**src/rtl/mc_ctrl.sv**
```systemverilog
// mc_ctrl: multi-cycle control unit for the MIPS datapath.
// Walks each instruction through IF/ID/EX/MEM/WB and decodes the datapath
// enables and selector codes from the current state and the IR opcode/funct.
module mc_ctrl (
    input  logic        clk,
    input  logic        rst_n,
    input  logic [5:0]  opcode,
    input  logic [5:0]  funct,
    input  logic        zero,
    output logic        pc_we,
    output logic        ir_we,
    output logic        reg_we,
    output logic        mem_we,
    output logic [1:0]  regdst_sel,
    output logic [2:0]  wd_sel,
    output logic [1:0]  npc_sel,
    output logic        alub_sel,
    output logic        ext_op,
    output logic [1:0]  alu_op,
    output logic [2:0]  state,
    output logic        instr_done,
    output logic [31:0] retired
);

    typedef enum logic [2:0] {
        S_IF  = 3'b000,
        S_ID  = 3'b001,
        S_EX  = 3'b010,
        S_MEM = 3'b011,
        S_WB  = 3'b100
    } state_e;

    state_e      state_q, state_d;
    logic [31:0] retired_q, retired_d;

    // Instruction decode from the IR fields.
    logic is_r, is_addu, is_subu, is_jr, is_ori, is_lui, is_lw, is_sw, is_beq, is_j, is_jal;

    assign is_r    = (opcode == 6'b000000);
    assign is_addu = is_r && (funct == 6'b100001);
    assign is_subu = is_r && (funct == 6'b100011);
    assign is_jr   = is_r && (funct == 6'b001000);
    assign is_ori  = (opcode == 6'b001101);
    assign is_lui  = (opcode == 6'b001111);
    assign is_lw   = (opcode == 6'b100011);
    assign is_sw   = (opcode == 6'b101011);
    assign is_beq  = (opcode == 6'b000100);
    assign is_j    = (opcode == 6'b000010);
    assign is_jal  = (opcode == 6'b000011);

    // Next-state sequencing; anything unrecognised falls back to IF.
    always_comb begin
        // NOTE: every combinational output gets a default first so no path leaves it unassigned (no latch).
        state_d = S_IF;
        case (state_q)
            S_IF:    state_d = S_ID;
            S_ID: begin
                if (is_addu || is_subu || is_ori || is_lw || is_sw || is_beq) state_d = S_EX;
                else if (is_lui)                                              state_d = S_WB;
                else                                                          state_d = S_IF;
            end
            S_EX: begin
                if (is_lw || is_sw)                     state_d = S_MEM;
                else if (is_addu || is_subu || is_ori)  state_d = S_WB;
                else                                    state_d = S_IF;
            end
            S_MEM:   state_d = is_lw ? S_WB : S_IF;
            S_WB:    state_d = S_IF;
            default: state_d = S_IF;
        endcase
    end

    // Enable/select decode; everything is held at 0 while reset is asserted so
    // an asynchronous reset kills write enables without waiting for a clock.
    always_comb begin
        pc_we      = 1'b0;
        ir_we      = 1'b0;
        reg_we     = 1'b0;
        mem_we     = 1'b0;
        regdst_sel = 2'b00;
        wd_sel     = 3'b000;
        npc_sel    = 2'b00;
        alub_sel   = 1'b0;
        ext_op     = 1'b0;
        alu_op     = 2'b00;
        instr_done = 1'b0;
        if (rst_n) begin
            case (state_q)
                S_IF: begin
                    pc_we = 1'b1;
                    ir_we = 1'b1;
                end
                S_ID: begin
                    if (is_j || is_jal) begin
                        pc_we   = 1'b1;
                        npc_sel = 2'b10;
                    end
                    if (is_jal) begin
                        reg_we     = 1'b1;
                        regdst_sel = 2'b10;
                        wd_sel     = 3'b010;
                    end
                    if (is_jr) begin
                        pc_we   = 1'b1;
                        npc_sel = 2'b11;
                    end
                end
                S_EX: begin
                    if (is_subu) alu_op = 2'b01;
                    if (is_ori) begin
                        alub_sel = 1'b1;
                        alu_op   = 2'b10;
                    end
                    if (is_lw || is_sw) begin
                        alub_sel = 1'b1;
                        ext_op   = 1'b1;
                    end
                    if (is_beq) begin
                        alu_op  = 2'b01;
                        npc_sel = 2'b01;
                        ext_op  = 1'b1;
                        pc_we   = zero;
                    end
                end
                S_MEM: begin
                    if (is_sw) mem_we = 1'b1;
                    // Load keeps the address path steady for the memory read.
                    if (is_lw) begin
                        alub_sel = 1'b1;
                        ext_op   = 1'b1;
                    end
                end
                S_WB: begin
                    reg_we = 1'b1;
                    if (is_r)   regdst_sel = 2'b01;
                    if (is_lw)  wd_sel     = 3'b001;
                    if (is_lui) wd_sel     = 3'b011;
                end
                default: ;
            endcase
            // The last state of any sequence is the one that returns to IF.
            instr_done = (state_q != S_IF) && (state_d == S_IF);
        end
    end

    assign retired_d = instr_done ? retired_q + 32'd1 : retired_q;

    // State register and retired-instruction counter.
    always_ff @(posedge clk or negedge rst_n) begin
        if (!rst_n) begin
            state_q   <= S_IF;
            retired_q <= 32'd0;
        end else begin
            // NOTE: sequential state uses non-blocking assignments so all registers update together.
            state_q   <= state_d;
            retired_q <= retired_d;
        end
    end

    assign state   = state_q;
    assign retired = retired_q;

endmodule

```
**config.mk**
```make
export PLATFORM = asap7
export DESIGN_NAME = mc_ctrl
export DESIGN_NICKNAME = d
export VERILOG_FILES = /design/src/rtl/mc_ctrl.sv
export SDC_FILE = /design/constraint.sdc
export NUM_CORES = 1
export LEC_CHECK = 0
export BUFFER_PORTS_ARGS = -buffer_cell BUFx3_ASAP7_75t_R
export CAP_MARGIN = 30
export CORE_MARGIN = 1.5
export CORE_UTILIZATION = 35
export CORNER = BC
export CTS_BUF_LIST = BUFx4_ASAP7_75t_R BUFx8_ASAP7_75t_R
export DETAILED_ROUTE_END_ITERATION = 6
export GPL_ROUTABILITY_DRIVEN = 0
export GPL_TIMING_DRIVEN = 0
export PLACE_DENSITY = 0.63
export RECOVER_POWER = 25
export SETUP_SLACK_MARGIN = 2.0
export SYNTH_ARGS = -nofsm -noshare
export SYNTH_HDL_FRONTEND = slang
export SYNTH_SLANG_ARGS = --single-unit
```
**constraint.sdc**
```tcl
# times in ps, capacitances in fF
create_clock -name clk -period 710 [get_ports clk]
set_input_delay 35.5 -clock clk [delete_from_list [all_inputs] [get_ports clk]]
set_output_delay 35.5 -clock clk [all_outputs]
set_load 0.5 [all_outputs]
```
==> results of run 1 <==
worst max path at each step:
stage	from	end	slack, ps	cells after the start
after CTS	state[2]$_DFF_PN0_	instr_done	423	6
after global placement	rst_n	retired[5]$_DFFE_PN0P_	448	8
final	state[2]$_DFF_PN0_	instr_done	424	6
after floorplan	retired[8]$_DFFE_PN0P_	retired[28]$_DFFE_PN0P_	475	6
after detailed placement	rst_n	retired[5]$_DFFE_PN0P_	450	8
after global routing	state[2]$_DFF_PN0_	instr_done	415	6
registers in the layout, indices dropped and copies added (netlist names):
name	cells
retired	32
state	3
final cells by class:
class / instances / area, um2 / area share
Timing Repair Buffer: 62 / 5.41 / 0.120
Sequential cell: 35 / 13.3 / 0.294
Tie cell: 36 / 1.57 / 0.0349
Multi-Input combinational cell: 162 / 18.4 / 0.408
Clock buffer: 8 / 0.962 / 0.0213
Inverter: 54 / 2.38 / 0.0527
Buffer: 12 / 0.977 / 0.0217
Tap cell: 72 / 2.10 / 0.0466
cells in the final DEF (no fill, tap or decap):
master	count
NAND2x1	6
OR3x2	1
BUFx2	8
OA21x2	4
NOR2x1	14
OA211x2	1
INVx2	1
AND3x1	21
BUFx4f	1
INVx1	53
AND4x1	16
OR4x1	16
BUFx3	65
AND2x4	1
AND4x2	5
AND2x2	6
NOR3x1	1
OR2x2	4
AO21x1	5
OR5x1	2
AOI21x1	1
TIELOx1	1
BUFx8	2
AND5x1	15
TIEHIx1	35
XNOR2x2	9
AO21x2	1
OA33x2	2
OR3x1	7
BUFx4	6
DFFASRHQNx1	35
XNOR2x1	23
NAND3x1	1
power breakdown:
group	switching (mW)	total (mW)	leakage (nW)	internal, mW
logic	0.0461	0.104	20.5	0.0581
clock network	0.0249	0.0576	0.761	0.0327
registers	0.0235	0.111	4.16	0.0871
total	0.0944	0.272	25.4	0.178
metal layers:
layer / vias up / GRT usage
M4: 30 / 0.0214
M6: 0 / 0
M2: 1503 / 0.135
M1: 1037 / -
M7: - / 0
M3: 164 / 0.110
M5: 0 / 0.0108
cell families (layout without fill, tap and decap cells):
| group | count (synthesis) | in the layout | share of synthesized area |
|---|---|---|---|
| XOR/XNOR | 32 | 32 | 0.156 |
| flip-flops | 35 | 35 | 0.378 |
| AND/OR/NAND/NOR | 116 | 116 | 0.327 |
| AO/OA/AOI/OAI | 14 | 14 | 0.0419 |
| buffers and inverters | 66 | 136 | 0.0955 |
| other | 2 | 36 | 0.00249 |
stage by stage:
step	hold WS (ps)	cells	worst slack, ps	cell area (um2)	total power, mW
2_1_floorplan	18.6	299	475	36.6	0.174
3_3_place_gp	39.2	433	448	44.1	0.216
3_5_place_dp	39.7	433	450	44.1	0.217
4_1_cts	3.98	441	423	45.1	0.274
5_1_grt	16.6	441	415	45.1	0.282
6_report	8.46	441	424	45.1	0.272
critical path: cells and delay by family, from the launching register on:
family                 cells  cell delay, ps
AOI/OAI and AO/OA          2              44
buffers and inverters      2              40
DFF                        1              58
and+or+nand+nor            2              63
==> flow_summary.yaml, run 1 <==
placement:
  dp_hpwl_um: 621
  port_buffers: 62
detailed_routing:
  dr_wl_m4_um: 81
  wl_m2_um: 320
  routedWlPerCell_um: 1.81
  viasPerCell: 6.20
  routed_wl_um: 800
  drc: 0
  ant_nets: 0
  vias: 2734
  route.m3.wl_um: 380
  drt_iter0_drc: 36
  dr.pass1.iters: 4
  highest_layer: "M5"
cts:
  cts.sinks: 35
  clk_latency_ps: 41
  cts_tree: "done"
  htreeDepth: 2
  clk_pin_slew_ps: 16
  cts_setup_buffers: 0
  numCtsBuffers: 5
  cts_resized: 0
  cts_root_buf: "BUFx4"
  clock_path_buffers: 2
  postCtsHoldBufs: 0
synth:
  synth_cells: 265
  seq_area_frac_synth: 0.378
  synth.most_common_cell: "INVx1"
  syn-cell-area_um2: 35.1
  synth_cell_type_count: 31
  ys.flop_type: "DFFASRHQNx1"
  synth_warnings: 1
  yosysTopAreaCell: "DFFASRHQNx1"
  async_reset_ff_frac: 1.00
  synth_top_area_frac: 0.378
  synth_area_leaders: "DFFASRHQNx1 38%, XNOR2x1 11%, INVx1 6.6%"
  ys_ff_latch: 35
  yosys-top-cells-count: "53 x INVx1, 35 x DFFASRHQNx1, 23 x XNOR2x1"
  synth_area_per_cell_um2: 0.133
timing:
  fin_crit_sh: 0.403
  fin_worst_skew_ps: 2.00
  worst_pin_slew_ps: 128
  maxSlewHeadroom: 0.600
  fmax_mhz: 3500
  fin_setup_tns_ps: 0
  drv_slew: 0
  finalSetupViolCount: 0
  rsz0062_at_grt: "false"
  fin_crit_ps: 286
  hold_violations: 0
cells_and_area:
  n_antenna_cell: 0
  fillCellCount: 541
  area_growth_pct: 28.4
  layout.nets: 383
  postLayoutCoreUtil: 0.464
  drive_gt1_frac: 0.317
critical_path:
  r2r_slack_ps: 457
  cp_max_fo: 10
  crit_required_ps: 675
  reg2reg_from: "retired[8]$_DFFE_PN0P_"
  start_kind: "flop"
  cpPeakStageDelay_ps: 58
  path_cells: "NAND2x1, OA21x2, OA21x2, BUFx2, AND3x1, BUFx3"
  cp_common_cell: "OA21x2"
  reg2regPathDepth: 6
  arrival_ps: 250
  worst_setup_path_end_kind: "output pin"
  r2r-end: "retired[31]$_DFFE_PN0P_"
  slowest_stage: "DFFASRHQNx1"
  critPathKind: "flop to output pin"
status:
  status: "completed"
floorplanning:
  die_y_um: 13.0
  row_count: 36
  start_util: 0.362
  core_um2: 97.1
  die_area_um2: 169
  ios: 66
  die_w_um: 13.0
grt:
  globalRouteOverflowTotal: 0
  first_global_vias: 2540
  grt_use_total: 0.0569
  grt_pass1_wl_mm: 1.27
  grt_start_max_net_pins: 37
run:
  drv_cap: 0
power:
  irDropWorstVdd_mv: 1.46
  leakagePower_nw: 25.4
  power_density_nw_per_um2: 6040
min_path:
  min_path_type: "input port to async pin"
No activity file was read; power rests on OpenSTA's default activity.
==> inputs of run 2 (changes only) <==
- ABC_AREA: default -> 1
- PLACE_DENSITY: 0.63 -> 0.62
- clock period: 710 -> 300 ps (I/O delays scaled with it)
==> run 2 against run 1 <==
Against the previous run: combinational power rose to 5.9 times the previous value; sequential power rose to 3.1 times the previous value; critical path depth grew 2; via count up 13%; sequential cell count stayed put; non-clock buffer count increased by 4; clock-buffer cell count is 2 lower; setup slack got worse by 360 ps; clock power increased by 100%; cell count is 17% higher.
==> flow_summary.yaml, run 2 <==
synth:
  ys.flop_type: "DFFASRHQNx1"
  synth_cell_type_count: 29
  synth_top_area_frac: 0.309
  synth_warnings: 1
  async_reset_ff_frac: 1.00
  synth.most_common_cell: "OAI21x1"
  seq_area_frac_synth: 0.309
  syn-cell-area_um2: 42.9
  synth_area_leaders: "DFFASRHQNx1 31%, OAI21x1 18%, XOR2x2 11%"
  yosys-top-cells-count: "66 x OAI21x1, 50 x INVx1, 42 x NOR2x1"
  synth_cells: 328
  synth_area_per_cell_um2: 0.131
  ys_ff_latch: 35
  yosysTopAreaCell: "DFFASRHQNx1"
cts:
  clk_pin_slew_ps: 16
  cts_tree: "done"
  cts.sinks: 35
  numCtsBuffers: 5
  clk_latency_ps: 42
  cts_resized: 0
  clock_path_buffers: 2
  cts_setup_buffers: 0
  htreeDepth: 2
  cts_root_buf: "BUFx4"
cells_and_area:
  layout_commonest_cell: "OAI21x1"
  drive_gt1_frac: 0.307
  largest_reg_flops: 32
  n_antenna_cell: 0
  finish.instance_area_um2: 53.3
  mostFrequentLayoutCells: "66 x OAI21x1, 63 x BUFx3, 50 x INVx1"
  layout.nets: 452
  area_growth_pct: 24.3
grt:
  grt_use_total: 0.0562
  globalRouteOverflowTotal: 0
  grt_start_max_net_pins: 25
  first_global_vias: 3056
  grt_pass1_wl_mm: 1.47
detailed_routing:
  viasPerCell: 5.98
  ant_nets: 0
  routed_wl_um: 901
  dr.pass1.iters: 2
  routedWlPerCell_um: 1.74
  drc: 0
  vias: 3093
  drt_iter0_drc: 62
placement:
  port_buffers: 64
  placed_cell_area_um2: 52.3
  dp_hpwl_um: 717
critical_path:
  cpPeakStageDelay_ps: 53
  crit_required_ps: 285
  arrival_ps: 223
  crit_family: "simple AND/OR/NAND/NOR gates"
  slowest_stage: "DFFASRHQNx1"
  reg2regPathDepth: 8
  cp.buffers_inverters: 3
  cp_max_fo: 5
  worst_setup_path_end_kind: "output pin"
  reg2reg_from: "retired[1]$_DFFE_PN0P_"
  r2r_slack_ps: 74
  path_cells: "INVx2, AND3x1, INVx1, OAI21x1, OAI21x1, NAND2x2, NOR2x2, BUFx3"
  critPathKind: "flop to output pin"
  cp_common_cell: "OAI21x1"
  start_kind: "flop"
  r2r-end: "retired[26]$_DFFE_PN0P_"
timing:
  drv_slew: 0
  finalSetupViolCount: 0
  fmax_mhz: 4210
  hold_violations: 0
  fin_crit_sh: 0.792
  fin_crit_ps: 238
  rsz0062_at_grt: "false"
  worst_pin_slew_ps: 82.1
  timing.hold.ws_ps: 11.2
  fin_worst_skew_ps: 3.19
  maxSlewHeadroom: 0.743
  fin_setup_tns_ps: 0
power:
  irDropWorstVdd_mv: 3.96
  leakagePower_nw: 28.7
  power_density_nw_per_um2: 20200
floorplanning:
  row_count: 40
  die_w_um: 14.1
  core_um2: 119
  die_y_um: 14.1
  start_util: 0.360
  ios: 66
  die_area_um2: 198
min_path:
  min_path_type: "input port to flop"
  whs_endpoint: "state[1]$_DFF_PN0_"
  min_path_cells: 5
  min_from: "funct[0]"
run:
  drv_cap: 0
status:
  status: "completed"
-- run 2: changes by cell type after synthesis, sizes merged, moves of 7 or more --
cell and change:
OAI21 +66, OR3 -7, XOR2 +29, NAND2 +19, XNOR2 -31, NOR3 +7
NAND3 +11, OR4 -13, AND5 -13, AND4 -18, NOR2 +30, AND3 -7
-- run 2: how the worst max path moves through the flow --
stage	from	endpoint	slack, ps	depth (start not counted)
final	state[0]$_DFF_PN0_	instr_done	62	8
after global routing	state[0]$_DFF_PN0_	instr_done	53	8
after CTS	state[0]$_DFF_PN0_	instr_done	62	8
after detailed placement	retired[1]$_DFFE_PN0P_	retired[26]$_DFFE_PN0P_	78	8
after global placement	retired[1]$_DFFE_PN0P_	retired[26]$_DFFE_PN0P_	78	8
after floorplan	retired[1]$_DFFE_PN0P_	retired[26]$_DFFE_PN0P_	95	8
-- run 2: logic make-up after synthesis --
kind of cell              synth area share
other                              0.00204
buffers and inverters               0.0806
DFF                                  0.309
xor gates and xnor gates             0.112
and+or+nand+nor                      0.291
AOI/OAI and AO/OA                    0.205
-- run 2: worst min-delay path, delay by kind of cell --
kind / cells / cell delay (ps)
compound gates: 2 / 22
buf+inv: 2 / 17
simple gates: 1 / 11
-- run 2: repair_timing --
item,in CTS,in global routing
hold buffers,4,0
endpoints found under the hold margin,35,0
setup endpoints to repair,0,0
-- run 2: report_power, final --
group | switching [mW] | total (mW) | internal, mW
Clock | 0.0619 | 0.118 | 0.0560
Sequential | 0.0880 | 0.347 | 0.259
Combinational | 0.309 | 0.611 | 0.302
-- run 2: routing by layer --
| layer | routed length [um] | share of wire | vias up | GRT usage |
|---|---|---|---|---|
| M1 | - | - | 1230 | - |
| M2 | 381 | 0.42 | 1715 | 0.129 |
| M3 | 434 | 0.48 | 116 | 0.115 |
| M4 | 55 | 0.061 | 32 | 0.0140 |
| M5 | 30 | 0.033 | 0 | 0.0150 |
| M6 | 0 | 0 | 0 | 0 |
| M7 | 0 | 0 | - | 0 |
-- run 2: layout make-up --
cell class | count | area [um2]
Clock inverter | 1 | 0.0583
Tap cell | 80 | 2.33
Tie cell | 36 | 1.57
Clock buffer | 6 | 0.685
Sequential cell | 35 | 13.3
Timing Repair Buffer | 68 | 5.88
Buffer | 10 | 0.948
Inverter | 55 | 2.51
Multi-Input combinational cell | 226 | 26.1
Fill cell | 653 | 65.7
-- run 2: through the flow --
stage	cells	power, mW	utilization	setup WS, ps
2_1_floorplan	362	0.785	-	95.1
3_3_place_gp	506	0.963	0.440	77.9
3_5_place_dp	506	0.969	0.440	77.5
4_1_cts	517	1.09	0.448	62.4
5_1_grt	517	1.12	0.448	53.0
6_report	517	1.08	0.448	62.4
